`src/rtl/cpu_pkg.sv`:
```
// Shared CPU definitions: instruction geometry, opcode constants and the
// program-loader state encoding.
package cpu_pkg;

    localparam int INST_W = 16;
    localparam int DEPTH  = 16;
    localparam int ADDR_W = 4;

    localparam logic [3:0] OP_NOP = 4'd0;
    localparam logic [3:0] OP_LDI = 4'd1;
    localparam logic [3:0] OP_MOV = 4'd2;
    localparam logic [3:0] OP_ADD = 4'd3;
    localparam logic [3:0] OP_SUB = 4'd4;
    localparam logic [3:0] OP_INC = 4'd5;
    localparam logic [3:0] OP_DEC = 4'd6;
    localparam logic [3:0] OP_SHL = 4'd7;
    localparam logic [3:0] OP_SHR = 4'd8;
    localparam logic [3:0] OP_LD  = 4'd9;
    localparam logic [3:0] OP_ST  = 4'd10;
    localparam logic [3:0] OP_JMP = 4'd11;
    localparam logic [3:0] OP_JZ  = 4'd12;
    localparam logic [3:0] OP_AND = 4'd13;
    localparam logic [3:0] OP_OR  = 4'd14;
    localparam logic [3:0] OP_XOR = 4'd15;

    typedef enum logic [2:0] {
        ST_IDLE,
        ST_HI,
        ST_LO,
        ST_CSUM,
        ST_RUN,
        ST_ERR
    } ld_state_t;

    // A header is usable only if it names between 1 and DEPTH instructions.
    function automatic logic hdr_valid(input logic [7:0] n);
        return (n != 8'd0) && (n <= 8'(DEPTH));
    endfunction

endpackage

```
`src/rtl/inst_ram.sv`:
```
// Instruction store: one synchronous write port, one registered read port.
// No reset; contents are undefined until the loader writes them.
module inst_ram #(
    parameter int DEPTH  = 16,
    parameter int INST_W = 16,
    parameter int ADDR_W = 4
) (
    input  logic              clk,
    input  logic              we,
    input  logic [ADDR_W-1:0] waddr,
    input  logic [INST_W-1:0] wdata,
    input  logic [ADDR_W-1:0] raddr,
    output logic [INST_W-1:0] rdata
);

    logic [INST_W-1:0] mem [DEPTH];

    always_ff @(posedge clk) begin
        if (we) begin
            mem[waddr] <= wdata;
        end
        rdata <= mem[raddr];
    end

endmodule

```
`src/rtl/prog_loader.sv`:
```
// Byte-stream program loader: assembles 16-bit words into inst_ram, verifies
// an XOR checksum, then releases the CPU and serves its fetch port.
//
//   state   | meaning
//   --------+-------------------------------------------------------
//   IDLE    | waiting for header byte N (instruction count)
//   HI      | waiting for instruction high byte
//   LO      | waiting for low byte; writes the word to RAM
//   CSUM    | waiting for checksum byte
//   RUN     | program accepted, CPU running (exit only by reset)
//   ERR     | bad header or checksum, CPU held (exit only by reset)
module prog_loader
    import cpu_pkg::*;
(
    input  logic              clk,
    input  logic              rst_n,
    input  logic              in_valid,
    input  logic [7:0]        in_data,
    output logic              in_ready,
    input  logic [7:0]        fetch_addr,
    output logic [INST_W-1:0] fetch_inst,
    output logic              cpu_run,
    output logic              load_done,
    output logic              err
);

    ld_state_t   state_q, state_d;
    logic [4:0]  n_q, n_d;
    logic [4:0]  wc_q, wc_d;
    logic [7:0]  hi_q, hi_d;
    logic [7:0]  csum_q, csum_d;
    logic        done_q, done_d;
    logic        gate_q, gate_d;
    logic        xfer;
    logic        ram_we;
    logic [INST_W-1:0] ram_rdata;

    assign in_ready = (state_q == ST_IDLE) || (state_q == ST_HI) ||
                      (state_q == ST_LO)   || (state_q == ST_CSUM);
    assign xfer     = in_valid && in_ready;

    always_comb begin
        state_d = state_q;
        n_d     = n_q;
        wc_d    = wc_q;
        hi_d    = hi_q;
        csum_d  = csum_q;
        done_d  = 1'b0;
        ram_we  = 1'b0;
        unique case (state_q)
            ST_IDLE: begin
                if (xfer) begin
                    if (hdr_valid(in_data)) begin
                        n_d     = in_data[4:0];
                        wc_d    = 5'd0;
                        csum_d  = in_data;
                        state_d = ST_HI;
                    end else begin
                        state_d = ST_ERR;
                    end
                end
            end
            ST_HI: begin
                if (xfer) begin
                    hi_d    = in_data;
                    csum_d  = csum_q ^ in_data;
                    state_d = ST_LO;
                end
            end
            ST_LO: begin
                if (xfer) begin
                    ram_we  = 1'b1;
                    csum_d  = csum_q ^ in_data;
                    wc_d    = wc_q + 5'd1;
                    state_d = (wc_q + 5'd1 == n_q) ? ST_CSUM : ST_HI;
                end
            end
            ST_CSUM: begin
                if (xfer) begin
                    if (in_data == csum_q) begin
                        state_d = ST_RUN;
                        done_d  = 1'b1;
                    end else begin
                        state_d = ST_ERR;
                    end
                end
            end
            ST_RUN:  state_d = ST_RUN;
            ST_ERR:  state_d = ST_ERR;
            default: state_d = ST_ERR;
        endcase
    end

    // Gate is registered alongside the RAM read so both land on the same edge.
    assign gate_d = (state_q == ST_RUN) && (fetch_addr < {3'b000, n_q});

    always_ff @(posedge clk) begin
        if (!rst_n) begin
            state_q <= ST_IDLE;
            n_q     <= 5'd0;
            wc_q    <= 5'd0;
            hi_q    <= 8'd0;
            csum_q  <= 8'd0;
            done_q  <= 1'b0;
            gate_q  <= 1'b0;
        end else begin
            state_q <= state_d;
            n_q     <= n_d;
            wc_q    <= wc_d;
            hi_q    <= hi_d;
            csum_q  <= csum_d;
            done_q  <= done_d;
            gate_q  <= gate_d;
        end
    end

    inst_ram #(
        .DEPTH  (DEPTH),
        .INST_W (INST_W),
        .ADDR_W (ADDR_W)
    ) u_inst_ram (
        .clk   (clk),
        .we    (ram_we),
        .waddr (wc_q[ADDR_W-1:0]),
        .wdata ({hi_q, in_data}),
        .raddr (fetch_addr[ADDR_W-1:0]),
        .rdata (ram_rdata)
    );

    assign fetch_inst = gate_q ? ram_rdata : '0;
    assign cpu_run    = (state_q == ST_RUN);
    assign load_done  = done_q;
    assign err        = (state_q == ST_ERR);

endmodule

```
`config.mk`:
```
export PLATFORM = asap7
export DESIGN_NAME = prog_loader
export DESIGN_NICKNAME = d
export VERILOG_FILES = /design/src/rtl/cpu_pkg.sv /design/src/rtl/inst_ram.sv /design/src/rtl/prog_loader.sv
export SDC_FILE = /design/constraint.sdc
export NUM_CORES = 1
export LEC_CHECK = 0
export BUFFER_PORTS_ARGS = -buffer_cell BUFx2_ASAP7_75t_R
export CAP_MARGIN = 15
export CORE_MARGIN = 1
export CORE_UTILIZATION = 45
export CORNER = TC
export CTS_CLUSTER_DIAMETER = 20
export CTS_CLUSTER_SIZE = 28
export DETAILED_ROUTE_END_ITERATION = 8
export PLACE_DENSITY = 0.75
export SYNTH_ARGS = -nofsm -noshare
export SYNTH_HDL_FRONTEND = slang
export SYNTH_HIERARCHICAL = 1
export SYNTH_MINIMUM_KEEP_SIZE = 0
export SYNTH_SLANG_ARGS = --single-unit
```
`constraint.sdc`:
```
# times in ps, capacitances in fF
create_clock -name clk -period 884 [get_ports clk]
set_clock_uncertainty 20 [all_clocks]
set_input_delay 0 -clock clk [delete_from_list [all_inputs] [get_ports clk]]
set_output_delay 0 -clock clk [all_outputs]
set_load 5 [all_outputs]
```
# [Word level (Yosys, flattened, before mapping)]
# Memories as Yosys holds them, arrays and structs flattened. A register that Yosys moved wholly into a read port is not among the register bits.
# Cells that the tools add are included.
[totals] reg_bits=31 ram_bits=256 in_bits=19 output_inout_bits=20 word_cells=64 mem_count=1
[classes] addsub=1 order_cmp=2 n_eq_ne=13 mux=22 n_bitwise=1 n_reduce_logical=17
[memory_table] name="u_inst_ram.mem" words=16 word_bits=16 rd=1 rd_clocked_by_memory_dff=1 wr=1 line_no="inst_ram.sv:16" source="logic [INST_W-1:0] mem [DEPTH];"
[op_table] cell="two-way mux 8 bit" n=3
[op_table] cell="two-way mux 16 bit" n=1
[op_table] cell="one-hot mux 8 bit (2 select lines)" n=1
[op_table] cell="two-way mux 3 bit" n=5
[op_table] cell="two-way mux 5 bit" n=3
[op_table] cell="one-hot mux 3 bit (5 select lines)" n=1
[op_table] cell="AND reduction 4 bit" n=3
[op_table] cell="one-hot mux 5 bit (2 select lines)" n=1
[op_table] cell="== test 8 bit" n=1
[op_table] cell="less-or-equal comparator 8 x 5 -> 1 bit, second input constant" n=1
[op_table] cell="less-than comparator 8 x 5 -> 1 bit" n=1
[op_table] cell="!= test 2 bit, second input constant" n=4
[op_table] cell="nonzero test 8 bit" n=1
[op_table] cell="bitwise XOR 8 bit" n=1
[op_table] cell="== test 3 x 2 -> 1 bit, second input constant" n=2
[op_table] cell="== test 3 bit, second input constant" n=2
[op_table] cell="two-way mux 1 bit" n=6
[op_table] cell="AND reduction 3 bit" n=2
[op_table] cell="adder 5 x 1 -> 5 bit, second input constant" n=1
[op_table] cell="== test 5 bit" n=1
[op_table] cell="!= test 2 x 1 -> 1 bit, second input constant" n=2
[op_table] cell="nonzero test 2 bit" n=2
[op_table] cell="== test 3 x 1 -> 1 bit, second input constant" n=1
[op_table] cell="logical AND 1 bit" n=3
[op_table] cell="other kinds (5)" n=7

# [Logic depth before layout (Yosys ltp)]
# Gate-level depths: netlist of the first run.
[logic_depth] word_depth=9 ltp_mapped=10 ltp_nobuf=6

# [By module]
# The synthesis of the first run kept the hierarchy.
[modules_own_cells] mod="inst_ram" n_inst=1 cells_each=1383 area_each_um2=181.404 seq_area_each_um2=79.315
[modules_own_cells] mod="prog_loader" n_inst=1 cells_each=272 area_each_um2=31.741 seq_area_each_um2=9.040

# [Worst setup path before layout of the first run]
# No wires, ideal clock.
[synth_timing] kind="register to register" from="reg state_q[2]" to="mem u_inst_ram.mem[5][10]" arrival_ps=318.8 t_required_ps=846.0 slack_ps=527.2 stages_incl_launch_ff=10 n_path_buf=3 period_less_slack_ps=356.8 path_cell_list="DFFHQNx1 > BUFx6f > AND3x1 > AND2x2 > INVx2 > OR5x1 > BUFx3 > BUFx3 > NAND2x1 > OA21x2"
[synth_via] elab_chain_cells=9
[synth_rtl] item="from (decl)" line_no="prog_loader.sv:27" source="ld_state_t state_q, state_d;"
[synth_rtl] item="from (signal assigned)" line_no="prog_loader.sv:107" source="state_q <= state_d;"
[synth_rtl] item="== test 3 x 1 -> 1 bit or zero test 3 bit (tied branches)" line_no="prog_loader.sv:38" source="assign in_ready = (state_q == ST_IDLE) || (state_q == ST_HI) ||"
[synth_rtl] item="logical OR 1 bit (2 in series)" line_no="prog_loader.sv:38"
[synth_rtl] item="logical OR 1 bit" line_no="prog_loader.sv:39" source="(state_q == ST_LO) || (state_q == ST_CSUM);"
[synth_rtl] item="logical AND 1 bit" line_no="prog_loader.sv:40" source="assign xfer = in_valid && in_ready;"
[synth_rtl] item="two-way mux 1 bit" line_no="prog_loader.sv:71" source="if (xfer) begin"
[synth_rtl] item="two-way mux 1 bit (*)" line_no="prog_loader.sv:50" source="unique case (state_q)"
[synth_rtl] item="via ram_we" line_no="prog_loader.sv:35" source="logic ram_we;"
[synth_rtl] item="two-way mux 1 bit (*)" line_no="inst_ram.sv:19" source="if (we) begin"
[synth_rtl] item="two-way mux 1 bit (implied by the code) (*)" line_no="inst_ram.sv:20" source="mem[waddr] <= wdata;"
[synth_rtl] item="to (decl)" line_no="inst_ram.sv:16"
# The timed path passes the listed nets; every way through them passes the cells marked *.

# [Worst setup path in the final report of the first run]
[layout_timing] from="reg state_q[1]" to="mem u_inst_ram.mem[9][11]"
# The elaborated chain is that of the path after synthesis.

==> results.ini, run 1 <==
[critical_path]
cp_num_buf_inv = 3
crit_arrival_ps = 493
worst-r2r-setup-slack_ps = 438
crit_family = simple AND/OR/NAND/NOR gates
critical_path.max_stage_delay_ps = 101
crit_path_start_kind = flip-flop
cp_slowest_cell = OR5x1
r2r_end = u_inst_ram/mem[9][11]$_DFFE_PP_
required_ps = 931
worstRegToRegCells = 7
worst_setup_path_end_kind = flip-flop
crit_type = flip-flop to flip-flop
crit-reg2reg-launch = state_q[1]$_SDFFE_PN0P_
crit_chain = INVx1, AND2x2, INVx2, OR5x1, BUFx3, NAND2x1, OA21x2
cp_max_fo = 18

[sta]
fin_ws_ps = 438
slew_viol_final = 70
setup_viol = 0
fin_crit_ps = 446
max_slew.worst_pin.slew_ps = 408
fmax_mhz = 2240
fin_crit_sh_pct = 50.4
tns_ps = 0
slew_headroom_pct = -27.5
final_hold_viol_count = 0
rsz0062_at_grt = no

[yosys]
yosys.cell_types.count = 38
syn_avg_cell_area_um2 = 0.129
syn_area_um2 = 213
yosysTopAreaCell = DFFHQNx1
ys_warn_count = 33
syn-num-nets = 1674
post-synth-top-count-cell = NAND2x1
yosys-top-cells-count = NAND2x1 (307), DFFHQNx1 (303), INVx1 (194)
synth_flop_cell = DFFHQNx1
synthArstFlopShare_pct = 0
yosysTopAreaCellShare_pct = 41.5
seq_area_frac_synth_pct = 41.5
syn-instance-count = 1655
yosys-top-cells-area = DFFHQNx1 (41%), NAND2x1 (13%), OA211x2 (7.9%), OA21x2 (7.9%), AO21x1 (5.0%)
yosys_register_bits = 303

[clocking]
clkTransAtPathRegs_ps = 20
worstSkewPairLatency_ps = 87
cts_buffer_depth = 3
cts.hold.buffers_added = 58
cts_max_level = 1
cts_setup_buffers = 0
cts_resized = 0
cts_tree = done
cts-buffers-inserted = 14
cts_sinks = 303
cts_root_buffer = BUFx8

[floorplanning]
initial_utilization_pct = 45.5
ioPinCount = 39
die_area_um2 = 565
die_h_um = 23.8
fp.dieW_um = 23.8
core_um2 = 469
std_cell_rows = 80

[power]
seqPwrFrac_pct = 55.6
switching_share_pct = 24.7
switching_power_mw = 0.202
finalPower_mw = 0.820
p_int_mw = 0.617
p_clk_share_pct = 29.9
pwr-share-comb_pct = 14.5
p_leak_nw = 206
power_density_nw_per_um2 = 3780
ir_worst_vdd_v = 0.00234

[worst_hold_path]
hold_path_end = csum_q[6]$_SDFFE_PN0P_
hold_path.startpoint = in_data[6]
worst_hold_path_type = primary input to flip-flop
holdPathStages = 5

[run_status]
violations = slew limit
status = complete, but fails checks

[detailed_routing]
wl_per_cell_um = 2.40
drc_errors = 0
wirelength_mm = 4.31
drt_iter0_drc = 435
vias = 14036
viasPerCell = 7.80
dr.pass1.iters = 4
ant_nets = 0

[placement]
dpl.cell_count = 1725
dp_slack_ps = 448
dp_hpwl_mm = 2.44
gp_congestion = 0.545
port_buffers = 38

[layout]
diodes = 0
final_cells = 1799
final_util_pct = 46.3
regArea_um2 = 88.4
fillers = 2203
nets = 1658
area_growth_pct = 1.76
drive_gt1_share_pct = 33.2
multiInputGateArea_um2 = 102

[global_routing]
grt_max_degree = 170
grt_pass1_wl_mm = 6.62
grt_pass1_vias = 12569
track_usage_pct = 8.97
grt-ovfl-total = 0

[job]
cap_violations = 0

-- worst max path at each step --
stage                                        from                         endpoint  slack (ps)  depth (start not counted)
after floorplan           state_q[2]$_SDFFE_PN0P_  u_inst_ram/mem[5][10]$_DFFE_PP_         527                          9
after global placement    state_q[1]$_SDFFE_PN0P_   u_inst_ram/mem[9][4]$_DFFE_PP_         455                          7
after detailed placement  state_q[1]$_SDFFE_PN0P_  u_inst_ram/mem[9][11]$_DFFE_PP_         448                          7
after CTS                 state_q[1]$_SDFFE_PN0P_  u_inst_ram/mem[9][11]$_DFFE_PP_         448                          7
after global routing      state_q[1]$_SDFFE_PN0P_   u_inst_ram/mem[9][4]$_DFFE_PP_         426                          7
final                     state_q[1]$_SDFFE_PN0P_  u_inst_ram/mem[9][11]$_DFFE_PP_         438                          7
-- power groups by stage --
stage | registers (mW) | clock network, mW | logic, mW
after floorplan | 0.470 | 0 | 0.109
after detailed placement | 0.472 | 0 | 0.113
final | 0.456 | 0.245 | 0.119
after CTS | 0.457 | 0.247 | 0.118
after global placement | 0.471 | 0 | 0.112
after global routing | 0.457 | 0.257 | 0.124
-- worst reg2reg max path, delay by kind of cell (launching register included) --
kind,cells,stage delay (ps)
buffers and inverters,3,134
and+or+nand+nor,3,176
DFF,1,77
AOI/OAI and AO/OA,1,24
-- sequential cells by signal (all words and copies together), names as in the netlist --
register and flops:
gate_q 1, n_q 5, csum_q 8, load_done 1
u_inst_ram/rdata 16, state_q 3, wc_q 5, hi_q 8
u_inst_ram/mem 256
-- stage by stage --
step	hold slack (ps)	cell area (µm²)
after floorplan	-13.0	213
after global placement	14.9	208
after detailed placement	15.9	208
after CTS	2.24	217
after global routing	3.34	217
final	2.86	217
-- placed cells by master (no fill, tap or decap), types with 2 or more instances in the layout --
master    netlist  final
XOR2x2         10     10
BUFx2          69     95
AND2x2         25     25
BUFx16f         0     12
OR3x1           5      5
AND4x1          6      6
NAND2x1       307    307
DFFHQNx1      303    303
AND3x1          8      8
AND2x4         16     16
OA21x2        164    164
OR5x1          14     14
AND3x4          3      3
XNOR2x2         9      9
OR2x2           4      4
MAJx2           2      2
NAND2x2         2      2
INVx1         194    194
OR4x2           2      2
OR4x1          21     21
AND5x1         12     12
BUFx8           0      3
OA211x2       145    145
NOR2x1        100    100
BUFx3          43     11
OA33x2         32     32
AO21x1        121    121
-- cells by family after synthesis --
family | count (synthesis) | synth area share (%)
AOI/OAI and AO/OA | 466 | 23.3
xor gates and xnor gates | 20 | 1.51
adders and majority gates | 2 | 0.123
and+or+nand+nor | 529 | 23.1
DFF | 303 | 41.5
buffers and inverters | 335 | 10.6
-- cell type report --
class / count / share of cell area, %
Clock buffer: 16 / 2.22
Inverter: 195 / 3.94
Multi-Input combinational cell: 1017 / 47.2
Sequential cell: 303 / 40.7
Tap cell: 160 / 2.15
Timing Repair Buffer: 108 / 3.80
-- routing by layer --
metal | wire, µm | GRT usage, % | vias up
M1 | - | - | 5468
M5 | 42 | 0.748 | 0
M7 | 0 | 0 | -
M6 | 0 | 0 | 0
M2 | 1780 | 23.0 | 7694
M4 | 463 | 2.03 | 42
M3 | 2030 | 17.8 | 832
Note: power is estimated with default switching activity, not from simulation.
==> run 2, diff against run 1 <==
PLACE_DENSITY = 0.77   (was 0.75)
clock period = 380 ps   (was 884 ps; I/O delays follow)
==> results.ini, run 2 (synthesized netlist as in run 1, its figures left out) <==
[global_routing]
grt_max_degree = 66  ; -61%
grt-ovfl-total = 0  ; unchanged
grt_pass1_vias = 12752  ; +1.5%
grt_pass1_wl_mm = 6.44  ; -2.6%
track_usage_pct = 8.64  ; -0.33 points

[job]
cap_violations = 0  ; unchanged

[floorplanning]
core_um2 = 469  ; unchanged
initial_utilization_pct = 45.5  ; unchanged
std_cell_rows = 80  ; unchanged
ioPinCount = 39  ; unchanged
die_area_um2 = 565  ; unchanged
die_h_um = 23.8  ; unchanged
fp.dieW_um = 23.8  ; unchanged

[layout]
finish.instance_area_um2 = 220  ; +1.6%
diodes = 0  ; unchanged
reg_top3 = u_inst_ram/mem (256), u_inst_ram/rdata (16)
final_cell_mix = NAND2x1 (307), DFFHQNx1 (303), INVx1 (194)
drive_gt1_share_pct = 34.5  ; +1.4 points
area_growth_pct = 3.37
largest_reg_flops = 256  ; unchanged
nets = 1692  ; +2.1%
layout_commonest_cell = NAND2x1
top_register = u_inst_ram/mem

[clocking]
cts_sinks = 303  ; unchanged
worstSkewPairLatency_ps = 84  ; -3 ps
cts_root_buffer = BUFx8
cts_tree = done
cts.hold.buffers_added = 56  ; -3.4%
clkTransAtPathRegs_ps = 19  ; about the same
cts-buffers-inserted = 14  ; unchanged
cts_resized = 0  ; unchanged
cts_setup_buffers = 0  ; unchanged
cts_max_level = 1  ; unchanged
cts_buffer_depth = 3  ; unchanged

[sta]
final_hold_viol_count = 0  ; unchanged
slew_headroom_pct = 46.9  ; +74 points
slew_viol_final = 0  ; -100%
tns_ps = 0  ; unchanged
fin_crit_ps = 338  ; -108 ps
fmax_mhz = 2960  ; +32%
setup_viol = 0  ; unchanged
rsz0062_at_grt = no
max_slew.worst_pin.slew_ps = 170  ; -238 ps
fin_crit_sh_pct = 88.9  ; +38 points
timing.hold.ws_ps = 8.01  ; +5.15 ps
fin_ws_ps = 42.3  ; -396 ps

[run_status]
status = complete, no violations

[power]
power_density_nw_per_um2 = 8690  ; +130%
ir_worst_vdd_v = 0.00604  ; +160%
finalPower_mw = 1.91  ; +130%
p_leak_nw = 213  ; +3.3%

[detailed_routing]
ant_nets = 0  ; unchanged
wl_per_cell_um = 2.27  ; -5.4%
viasPerCell = 7.69  ; -1.5%
vias = 14088  ; +0.37%
dr.pass1.iters = 4  ; unchanged
drc_errors = 0  ; unchanged
wirelength_mm = 4.16  ; -3.6%
drt_iter0_drc = 474  ; +9.0%

[placement]
post_dp_cell_area_um2 = 211  ; +1.7%
dp_slack_ps = 53.3  ; -395 ps
port_buffers = 38  ; unchanged
gp_congestion = 0.554  ; +1.5%
dp_hpwl_mm = 2.54  ; +4.2%

[critical_path]
required_ps = 427  ; -504 ps
worst_setup_path_end_kind = flip-flop
cp_max_fo = 26  ; +8
crit_arrival_ps = 384  ; -109 ps
crit_path_start_kind = flip-flop
crit_type = flip-flop to flip-flop

[worst_hold_path]
worst_hold_path_type = primary input to flip-flop

==> run 2: changes by cell type in the layout (fill, tap and decap cells not counted), sizes merged <==
| cell | delta |
|---|---|
| BUF | +34 |
==> run 2: worst max-delay path, cell delays in order (launching register included) <==
cell and delay, ps:
DFFHQNx1 56, AND3x1 30, AND2x2 38, INVx2 19, OR5x1 51, BUFx3 42
NAND2x1 24, OA21x2 24
==> run 2: worst paths after layout <==
path	from	to	slack, ps	cells after the start
max	state_q[2]$_SDFFE_PN0P_	u_inst_ram/mem[9][12]$_DFFE_PP_	42	7
min	in_data[1]	hi_q[1]$_SDFFE_PN0P_	8	6
max reg2reg	state_q[2]$_SDFFE_PN0P_	u_inst_ram/mem[9][12]$_DFFE_PP_	42	7
min reg2reg	u_inst_ram/mem[12][1]$_DFFE_PP_	u_inst_ram/mem[12][1]$_DFFE_PP_	45	2
==> run 2: cell type report <==
cell class / count / area (µm²)
well taps: 160 / 4.67
multi-input cells: 1017 / 102
fillers: 2185 / 249
clock buffers: 16 / 4.81
inverters: 195 / 8.54
repair buffers: 142 / 11.6
flip-flops and latches: 303 / 88.4
==> run 2: where the power goes <==
part	leakage [nW]	switching (mW)	total [mW]	internal, mW
Clock	7.57	0.297	0.569	0.272
Sequential	64.9	0.0346	1.06	1.02
Combinational	140	0.140	0.286	0.146
Total	213	0.472	1.91	1.44
==> run 2: metrics by stage <==
| stage | std cells | utilization (%) |
|---|---|---|
| final | 1833 | 47.0 |
| after global routing | 1833 | 47.0 |
| after CTS | 1833 | 47.0 |
| after detailed placement | 1761 | 45.1 |
| after global placement | 1761 | 45.1 |
| after floorplan | 1655 | - |
==> run 2: layer usage <==
metal	wire length (µm)	up-vias	track usage, %	share of wire [%]
M6	0	0	0	0
M1	-	5535	-	-
M2	1680	7693	21.8	40
M7	0	-	0	0
M3	2000	810	17.6	48
M4	426	50	1.66	10
M5	51	0	0.805	1.2
==> run 3, diff against run 2 <==
CORE_UTILIZATION = 50   (was 45)
GPL_TIMING_DRIVEN = 0   (was default)
PLACE_DENSITY = 0.83   (was 0.77)
==> results.ini, run 3 (synthesized netlist as in run 1, its figures left out) <==
[run_status]
status = complete, no violations

[clocking]
cts_sinks = 303  ; unchanged
cts_root_buffer = BUFx4
clkTransAtPathRegs_ps = 35  ; +15 ps
cts_tree = done
worstSkewPairLatency_ps = 100  ; +16 ps
cts_buffer_depth = 3  ; unchanged
cts-buffers-inserted = 14  ; unchanged
cts_max_level = 1  ; unchanged
cts_setup_buffers = 0  ; unchanged

[layout]
diodes = 0  ; unchanged
top_register = u_inst_ram/mem
multiInputGateArea_um2 = 102  ; about the same
regArea_um2 = 88.4  ; unchanged
largest_reg_flops = 256  ; unchanged
final_util_pct = 54.5  ; +7.5 points
final_cell_mix = NAND2x1 (307), DFFHQNx1 (303), BUFx2 (198)
fillers = 2068  ; -5.4%
layout_commonest_cell = NAND2x1
nets = 1820  ; +7.6%
reg_top3 = u_inst_ram/mem (256), u_inst_ram/rdata (16)
area_growth_pct = 7.89
drive_gt1_share_pct = 39.2  ; +4.7 points

[global_routing]
track_usage_pct = 11.4  ; +2.7 points
grt-ovfl-total = 0  ; unchanged
grt_pass1_vias = 13485  ; +5.7%
grt_max_degree = 29  ; -56%
grt_pass1_wl_mm = 7.36  ; +14%

[sta]
final_hold_viol_count = 0  ; unchanged
tns_ps = 0  ; unchanged
setup_viol = 0  ; unchanged
fin_crit_sh_pct = 98.1  ; +9.3 points
slew_viol_final = 0  ; unchanged
fmax_mhz = 2680  ; -9.5%
max_slew.worst_pin.slew_ps = 83.3  ; -86.8 ps
rsz0062_at_grt = no
slew_headroom_pct = 74.0  ; +27 points
fin_crit_ps = 373  ; +35.3 ps

[floorplanning]
fp.dieW_um = 22.6  ; -4.7%
ioPinCount = 39  ; unchanged
die_area_um2 = 513  ; -9.2%
std_cell_rows = 76  ; -5.0%
core_um2 = 422  ; -10%
initial_utilization_pct = 50.5  ; +5.0 points
die_h_um = 22.6  ; -4.7%

[critical_path]
cp_num_buf_inv = 6  ; +4
cp_slowest_cell = OR5x1
cpMostUsedCell = BUFx3
crit_family = buffers and inverters
worst-r2r-setup-slack_ps = 7  ; -35 ps
crit-reg2reg-launch = state_q[1]$_SDFFE_PN0P_
cp_max_fo = 10  ; -62%
crit_path_start_kind = flip-flop
crit_chain = BUFx3, INVx1, BUFx3, AND2x4, INVx2, OR5x1, BUFx3, BUFx3, NAND2x1, OA21x2
crit_arrival_ps = 434  ; +49 ps
critical_path.max_stage_delay_ps = 56  ; about the same
required_ps = 441  ; +14 ps
startpoint = state_q[1]$_SDFFE_PN0P_
crit_type = flip-flop to flip-flop
worst_setup_path_end_kind = flip-flop

[detailed_routing]
route.m3.wl_mm = 2.42  ; +21%
vias = 15360  ; +9.0%
viasPerCell = 7.86  ; +2.3%
dr.pass1.iters = 5  ; +1
wl_per_cell_um = 2.54  ; +12%
wl_m2_mm = 1.77  ; +5.4%
ant_nets = 0  ; unchanged
drc_errors = 0  ; unchanged
dr_wl_m4_um = 695  ; +63%
drt_iter0_drc = 326  ; -31%
wirelength_mm = 4.95  ; +19%

[worst_hold_path]
hold_path.startpoint = in_data[7]
worst_hold_path_type = primary input to flip-flop

[power]
finalPower_mw = 1.81  ; -5.6%
p_leak_nw = 226  ; +6.3%
ir_worst_vdd_v = 0.00407  ; -33%
power_density_nw_per_um2 = 7860  ; -9.6%

[placement]
dp_hpwl_mm = 3.51  ; +38%
port_buffers = 38  ; unchanged
gp_congestion = 0.629  ; +14%

[job]
cap_violations = 0  ; unchanged

run 3: where the power goes:
part / switching [mW] / internal [mW]
Clock: 0.277 / 0.150
Sequential: 0.0350 / 1.02
Combinational: 0.159 / 0.166
run 3: worst reg2reg max path, stage delays in order, from the launching register on:
cell and delay (ps):
DFFHQNx1 54, BUFx3 28, INVx1 18, BUFx3 30
AND2x4 30, INVx2 18, OR5x1 56, BUFx3 31
BUFx3 31, NAND2x1 16, OA21x2 23
run 3: final cells by class:
class / instances / share of cell area, %
multi-input combinational: 1017 / 44.5
sequential: 303 / 38.4
buffer: 140 / 6.07
inverter: 195 / 3.72
timing repair buffer: 130 / 4.12
tap: 152 / 1.93
clock buffer: 16 / 1.24
run 3: routing by layer:
layer | track usage, % | share of wire (%) | vias up
M1 | - | - | 5790
M7 | 0.209 | 0.18 | -
M4 | 2.92 | 14 | 59
M6 | 0 | 0 | 2
M3 | 23.6 | 49 | 1153
M2 | 27.3 | 36 | 8354
M5 | 1.13 | 1.3 | 2
run 3: what timing repair did:
item | in CTS | in global routing
hold buffers | 90 | 2
setup endpoints to repair | 4 | 5
endpoints found under the hold margin | 166 | 3
gates resized for setup | 1 | 1
gates cloned | 0 | 0
run 3: worst paths after layout:
kind,to,cells after the start
hold reg to reg,u_inst_ram/mem[4][1]$_DFFE_PP_,2
setup / recovery,u_inst_ram/mem[0][11]$_DFFE_PP_,10
hold / removal,u_inst_ram/mem[13][7]$_DFFE_PP_,7
setup reg to reg,u_inst_ram/mem[0][11]$_DFFE_PP_,10
run 3: stage by stage:
step                      instances  setup slack, ps  instance area [µm²]  hold slack [ps]
after floorplan                1655             23.2                  213            -13.0
after global placement         1845             6.87                  220             15.6
after detailed placement       1845             2.55                  220             15.9
after CTS                      1951             10.7                  230            0.480
after global routing           1953             2.99                  230             4.07
final                          1953             7.07                  230             5.63
